$ cat config.mk
export PLATFORM = ihp-sg13g2
export DESIGN_NAME = alarm_ringer
export DESIGN_NICKNAME = d
export VERILOG_FILES = /design/src/rtl/alarm_ringer.sv
export SDC_FILE = /design/constraint.sdc
export NUM_CORES = 1
export LEC_CHECK = 0
export CORE_AREA = 18 18 99 102
export DETAILED_ROUTE_END_ITERATION = 7
export DIE_AREA = 0 0 117 120
export DONT_BUFFER_PORTS = 1
export HOLD_SLACK_MARGIN = 0.12
export PLACE_DENSITY = 0.82
export SLEW_MARGIN = 15
export SYNTH_ARGS = -nofsm -noshare
export SYNTH_HDL_FRONTEND = slang
export SYNTH_SLANG_ARGS = --single-unit
$ cat constraint.sdc
create_clock -name clk -period 2.1 [get_ports clk]
set_input_delay 0.105 -clock clk [delete_from_list [all_inputs] [get_ports clk]]
set_output_delay 0.105 -clock clk [all_outputs]
set_load 0.01 [all_outputs]
$ cat src/rtl/alarm_ringer.sv
// Alarm ringer: edge-triggered RING/SNOOZE/IDLE controller with beep pattern and timeouts.
// Optional feature macro: SNOOZE_LIMIT_EN (caps snoozes per alarm at MAX_SNOOZE).
`timescale 1ns/1ps
module alarm_ringer #(
  parameter int unsigned BEEP_ON_CYC    = 25_000_000,
  parameter int unsigned BEEP_OFF_CYC   = 25_000_000,
  parameter int unsigned RING_TIMEOUT_S = 60,
  parameter int unsigned SNOOZE_S       = 300,
  parameter int unsigned MAX_SNOOZE     = 3
) (
  input  logic clk,
  input  logic rst,
  input  logic sec_tick,
  input  logic alarm_trigger,
  input  logic alarm_en,
  input  logic stop_btn,
  input  logic snooze_btn,
  output logic buzzer,
  output logic ringing,
  output logic snoozed
);

  localparam int unsigned BEEP_PER = BEEP_ON_CYC + BEEP_OFF_CYC;
  localparam int unsigned BEEP_W   = (BEEP_PER > 1) ? $clog2(BEEP_PER) : 1;
  localparam int unsigned SEC_MAX  = (RING_TIMEOUT_S > SNOOZE_S) ? RING_TIMEOUT_S : SNOOZE_S;
  localparam int unsigned SEC_W    = (SEC_MAX > 0) ? $clog2(SEC_MAX + 1) : 1;

  if (BEEP_ON_CYC == 0 || BEEP_OFF_CYC == 0 || RING_TIMEOUT_S == 0 || SNOOZE_S == 0 ||
      MAX_SNOOZE >= 65536) begin : g_bad_cfg
    $error("alarm_ringer: invalid parameter set");
  end

  typedef enum logic [1:0] {IDLE, RING, SNOOZE} state_t;

  state_t            state;
  logic              trig_q;
  logic [BEEP_W-1:0] beep_cnt;
  logic [BEEP_W-1:0] beep_nxt;
  logic [SEC_W-1:0]  sec_cnt;
  logic              start;
  logic              ring_tmo;
  logic              snz_tmo;
  logic              snooze_ok;

`ifdef SNOOZE_LIMIT_EN
  localparam int unsigned SNZ_W = (MAX_SNOOZE > 0) ? $clog2(MAX_SNOOZE + 1) : 1;
  logic [SNZ_W-1:0] snz_cnt;
`endif

  always_comb begin
    start     = alarm_trigger & ~trig_q & alarm_en;
    beep_nxt  = (beep_cnt == BEEP_W'(BEEP_PER - 1)) ? '0 : beep_cnt + BEEP_W'(1);
    ring_tmo  = sec_tick && (sec_cnt == SEC_W'(RING_TIMEOUT_S - 1));
    snz_tmo   = sec_tick && (sec_cnt == SEC_W'(SNOOZE_S - 1));
`ifdef SNOOZE_LIMIT_EN
    snooze_ok = snooze_btn && (snz_cnt != SNZ_W'(MAX_SNOOZE));
`else
    snooze_ok = snooze_btn;
`endif
  end

  // Outputs are assigned alongside the state so they reflect it one cycle after the event.
  always_ff @(posedge clk or negedge rst) begin
    if (!rst) begin
      state    <= IDLE;
      trig_q   <= 1'b1;
      beep_cnt <= '0;
      sec_cnt  <= '0;
      buzzer   <= 1'b0;
      ringing  <= 1'b0;
      snoozed  <= 1'b0;
`ifdef SNOOZE_LIMIT_EN
      snz_cnt  <= '0;
`endif
    end else begin
      trig_q <= alarm_trigger;
      if (!alarm_en || (state == IDLE && !start) ||
          (state == RING && (stop_btn || (!snooze_ok && ring_tmo))) ||
          (state == SNOOZE && stop_btn)) begin
        state    <= IDLE;
        beep_cnt <= '0;
        sec_cnt  <= '0;
        buzzer   <= 1'b0;
        ringing  <= 1'b0;
        snoozed  <= 1'b0;
`ifdef SNOOZE_LIMIT_EN
        snz_cnt  <= '0;
`endif
      end else if ((state == IDLE) || (state == SNOOZE && (start || snz_tmo))) begin
        state    <= RING;
        beep_cnt <= '0;
        sec_cnt  <= '0;
        buzzer   <= 1'b1;
        ringing  <= 1'b1;
        snoozed  <= 1'b0;
      end else if (state == RING && snooze_ok) begin
        state    <= SNOOZE;
        beep_cnt <= '0;
        sec_cnt  <= '0;
        buzzer   <= 1'b0;
        ringing  <= 1'b0;
        snoozed  <= 1'b1;
`ifdef SNOOZE_LIMIT_EN
        snz_cnt  <= snz_cnt + SNZ_W'(1);
`endif
      end else begin
        if (state == RING) begin
          beep_cnt <= beep_nxt;
          buzzer   <= (beep_nxt < BEEP_W'(BEEP_ON_CYC));
        end
        if (sec_tick) sec_cnt <= sec_cnt + SEC_W'(1);
      end
    end
  end

endmodule

* After elaboration in Yosys (flattened, before gate mapping)
Cells that the tools add are included.
W data, S select, Z words.
** Cells by class
- Add/subtract/negate cells :: 2
- Order comparisons :: 1
- Eq/ne operators :: 5
- Muxes and demuxes :: 22
- Bitwise operators :: 3
- Reductions and logical operators :: 21
** Operators by type and width (count)
- $mux W26 :: 5
- $mux W9 :: 4
- $add A26 B1 Y26 const B :: 1
- $eq A26 B26 Y1 const B :: 1
- $lt A26 B25 Y1 const B :: 1
- $mux W1 :: 10
- $add A9 B1 Y9 const B :: 1
- $eq A9 B6 Y1 const B :: 1
- $eq A9 B9 Y1 const B :: 1
- $logic_and A1 B1 Y1 :: 8
- $reduce_bool A4 Y1 :: 2
- $logic_or A1 B1 Y1 :: 6
- $mux W2 :: 3
- $logic_not A1 Y1 :: 3
- $reduce_bool A3 Y1 :: 1
- $and A1 B1 Y1 :: 2
- $eq A2 B1 Y1 const B :: 1
- $eq A2 B2 Y1 const B :: 1
- $logic_not A2 Y1 :: 1
- $not A1 Y1 :: 1
** Word-level totals
- Register bits after elaboration :: 41
- Bits of input ports :: 7
- Output and inout port bits :: 3
- Logic and storage cells :: 61

* Logic depth before layout (Yosys ltp)
- Depth after elaboration :: 9
- Mapped depth :: 8
- Mapped depth without buffers :: 6

* Worst setup path before layout
Ideal clock, no wire load.
- Path type :: register to register
- Start point :: register beep_cnt[1]
- End point :: register beep_cnt[17]
- Library setup time :: 0.119 ns
- Data arrival time :: 1.206 ns
- Data required time :: 1.981 ns
- Path slack :: 0.775 ns
- Stages on the path, launching flop included :: 8
- Buffers on the path :: 1
- Period minus slack after synthesis :: 1.325 ns
- Cells stage by stage :: dfrbpq_1 -> nand4_1 -> nor2_2 -> and4_2 -> nor3_2 -> buf_4 -> a21o_1 -> a21o_1
** Between the ends
- Cells in the longest elaborated chain, start to end :: 6
- Elaborated cells on any way between the ends :: 7
- Classes of those cells :: add/sub: 1; eq/ne: 1; mux: 5
** Ends and longest elaborated chain
- start: declaration :: line 37 : logic [BEEP_W-1:0] beep_cnt;
- start signal: assignment :: line 108 : beep_cnt <= beep_nxt;
- $add A26 B1 Y26 or $eq A26 B26 Y1 (tied branches) :: line 52 : beep_nxt = (beep_cnt == BEEP_W'(BEEP_PER - 1)) ? '0 : beep_cnt + BEEP_W'(1);
- $mux W26 * :: line 52
- $mux W26 * :: line 107 : if (state == RING) begin
- $mux W26 * :: line 96 : end else if (state == RING && snooze_ok) begin
- $mux W26 * :: line 89 : end else if ((state == IDLE) || (state == SNOOZE && (start || snz_tmo))) begin
- $mux W26 * :: line 77 : if (!alarm_en || (state == IDLE && !start) ||
Mark *: on every way between the ends. The rest lies on a longest branch, timed or not. The select of a mux whose other input is x is not followed.
A chain may end at the register's enable or synchronous reset.

* Worst setup path after layout
- Start point :: input sec_tick
- End point :: register beep_cnt[19]
** Between the ends
- Cells in the longest elaborated chain, start to end :: 7
- Elaborated cells on any way between the ends :: 13
- Classes of those cells :: mux: 2; reduce/logical: 11
** Ends and longest elaborated chain
- start: declaration :: line 13 : input logic sec_tick,
- $logic_and A1 B1 Y1 :: line 53 : ring_tmo = sec_tick && (sec_cnt == SEC_W'(RING_TIMEOUT_S - 1));
- $logic_and A1 B1 Y1 :: line 78 : (state == RING && (stop_btn || (!snooze_ok && ring_tmo))) ||
- $logic_or A1 B1 Y1 :: line 78
- $logic_and A1 B1 Y1 :: line 78
- $logic_or A1 B1 Y1 :: line 77
- $logic_or A1 B1 Y1 :: line 78
- $reduce_bool A4 Y1 (no source line) or $mux W26 (tied branches)
Several ways; a longest one is shown, not always the timed one.

==> flow_summary.yaml <==
run_status:
  status: "completed"
synth:
  synthCells: 269
  synth_flop_cell: "dfrbpq_1"
  ys_warn_count: 1
  ys_seq_elements: 39
  synthesis.area_mm2: 0.00423
  synth.net_count: 276
  synth.most_common_cell: "dfrbpq_1"
  avgSynthCellArea_um2: 15.7
  synth_cell_type_count: 33
  synth_common_cells: "dfrbpq_1 (39), o21ai_1 (29), nand2_1 (25)"
  yosys.area.top_type: "dfrbpq_1"
  seq_area_frac_synth: 0.451
  synthTopCellsByArea: "dfrbpq_1 (45%), o21ai_1 (6.2%), a21o_1 (5.1%), nand2_1 (4.3%), nor3_1 (4.1%)"
  synth_top_area_share: 0.451
place:
  gp_congestion: 0.453
  pre_cts_ws_ns: 0.457
  place_inst: 271
  port_buffers: 0
  dp_hpwl_mm: 4.98
timing:
  fin_setup_tns_ns: 0
  finalSetupViolCount: 0
  slew_headroom: 0.860
  max_freq_ghz: 0.581
  rsz0062_at_grt: "false"
  post-route-period-util: 0.819
  finalMaxSlewViolations: 0
  final-hold-violation-count: 0
  skew_ns: 0.00584
  fin_ws_ns: 0.380
  drv_fanout: 0
  worstMarginPinSlew_ns: 0.350
  period_needed_ns: 1.72
pwr:
  p_leak_uw: 0.143
  vdd_drop_max_mv: 2.26
  p_per_area_mw_per_mm2: 309
cells_and_area:
  area_growth_pct: 5.40
  fin_cells: 295
  diodes: 0
  nFillCells: 298
  drive_above_1_share: 0.0576
  fin_nets: 303
worst_setup_path:
  r2r_cells: 7
  endpoint: "beep_cnt[19]$_DFFE_PN0P_"
  required_ns: 2.21
  r2r_end: "beep_cnt[19]$_DFFE_PN0P_"
  path_class: "primary input to flop"
  end_kind: "flop"
  crit_arrival_ns: 1.83
  r2r_setup_slack_ns: 0.43
  regToRegStartpoint: "sec_cnt[0]$_DFFE_PN0P_"
  crit_start: "sec_tick"
  path_max_fanout: 8
  crit_path_start_kind: "primary input"
hold_path:
  hp-class: "primary input to flop"
global_routing:
  grt_antenna_before_repair: 0
  grt_pass1_wl_mm: 11.8
  grt_overflow: 0
  grt_max_degree: 40
  grtUsageTotal: 0.0736
  grt_pass1_vias: 2021
die:
  die-area_mm2: 0.0140
  io_pins: 10
  dieWidth_um: 117
  core_mm2: 0.00640
  n_tap_cell: 0
  die_h_um: 120
  fp-row-count: 21
  start_util: 0.662
detailed_routing:
  postRouteAntennaNets: 0
  vias: 2051
  drt_iter0_markers: 139
  wl_metal4_um: 355
  drt-pass1-iter-count: 4
  drc: 0
  drt-total-wl_mm: 7.19
  wl_metal3_mm: 3.02
  wl_per_cell_um: 24.4
  vias_per_cell: 6.95
  wl_metal2_mm: 3.79
cts:
  cts_sinks: 39
  clkLatencyLatePin_ns: 0.22
  htreeDepth: 3
  root_buffer: "buf_4"
  numCtsBuffers: 9
  cts_buffer_depth: 2
  cts_tree: "built"
  cts_resized: 0
  cts_setup_buffers: 0
  cts_hold_buf: 7
  clk_pin_slew_worst_paths_ns: 0.04
run:
  drv_cap: 0
[worst max-delay path: stages]
cell and delay, ns:
dlygate4sd3_1 0.40, nand3_1 0.15, or4_1 0.28, o21ai_1 0.33, nor3_2 0.15, buf_1 0.17, a21o_1 0.13, a21o_1 0.11
[metrics by stage]
stage	instance area (um2)	power (uW)	utilization	hold slack, ns
floorplan	4230	1050	-	0.156
global placement	4160	1050	0.650	0.157
detailed placement	4160	1050	0.650	0.161
CTS	4410	1390	0.689	0.190
global route	4460	1430	0.697	0.213
finish	4460	1380	0.697	0.204
[state kept, by name, summed over array words and instances (netlist names)]
| register | flops |
|---|---|
| beep_cnt | 26 |
| buzzer | 1 |
| sec_cnt | 9 |
| snoozed | 1 |
| state | 1 |
| trig_q | 1 |
[cells by family after synthesis]
logic type | count (synthesis) | synth area share
xor+xnor | 10 | 0.0343
mux | 2 | 0.00857
simple gates | 132 | 0.296
buf+inv | 21 | 0.0518
compound gates | 65 | 0.159
flops | 39 | 0.451
[cells in the final DEF, fill, tap and decap left out]
master,instances
nor4_1,6
and3_1,2
o21ai_1,29
xnor2_1,4
a21oi_1,14
a221oi_1,3
nand2_2,1
buf_4,9
and2_1,3
nor2_2,3
nand3b_1,1
nor2_1,19
and4_1,5
nand3_1,11
a22oi_1,2
inv_1,13
buf_2,1
or3_1,3
buf_1,17
nand4_1,13
dfrbpq_1,39
xor2_1,6
a21o_1,17
and4_2,1
nor3_1,19
nand2b_1,10
nand2_1,25
or2_1,1
nor2b_1,3
mux2_1,2
nor3_2,2
dlygate4sd3_1,7
or4_1,4
[final cells by class]
cell class,instances,area (um2),area share
multi-input combinational,209,2100,0.472
clock inverter,1,5.44,0.00122
timing repair buffer,25,247,0.0553
sequential,39,1910,0.428
inverter,12,65.3,0.0146
clock buffer,9,131,0.0293
[report_power, final]
part	switching (uW)	total, uW	internal [uW]
combinational	29.0	47.4	18.3
clock	163	321	158
sequential	4.87	1010	1010
[how the worst min path moves through the flow]
stage | start | to | cells past startpoint | slack, ns
floorplan | alarm_trigger | trig_q$_DFF_PN1_ | 1 | 0.16
global placement | alarm_trigger | trig_q$_DFF_PN1_ | 1 | 0.16
detailed placement | alarm_trigger | trig_q$_DFF_PN1_ | 1 | 0.16
CTS | stop_btn | state[0]$_DFFE_PN0P_ | 3 | 0.19
global route | stop_btn | state[0]$_DFFE_PN0P_ | 3 | 0.21
finish | stop_btn | state[0]$_DFFE_PN0P_ | 3 | 0.20
[per-layer routing]
layer | GRT usage | share of wire | vias to the layer above
Metal5 | 0 | 0.0032 | -
Metal2 | 0.203 | 0.53 | 934
Metal3 | 0.103 | 0.42 | 61
Metal4 | 0.00279 | 0.049 | 2
Metal1 | - | - | 1054
No activity file was read; power rests on OpenSTA's default activity.
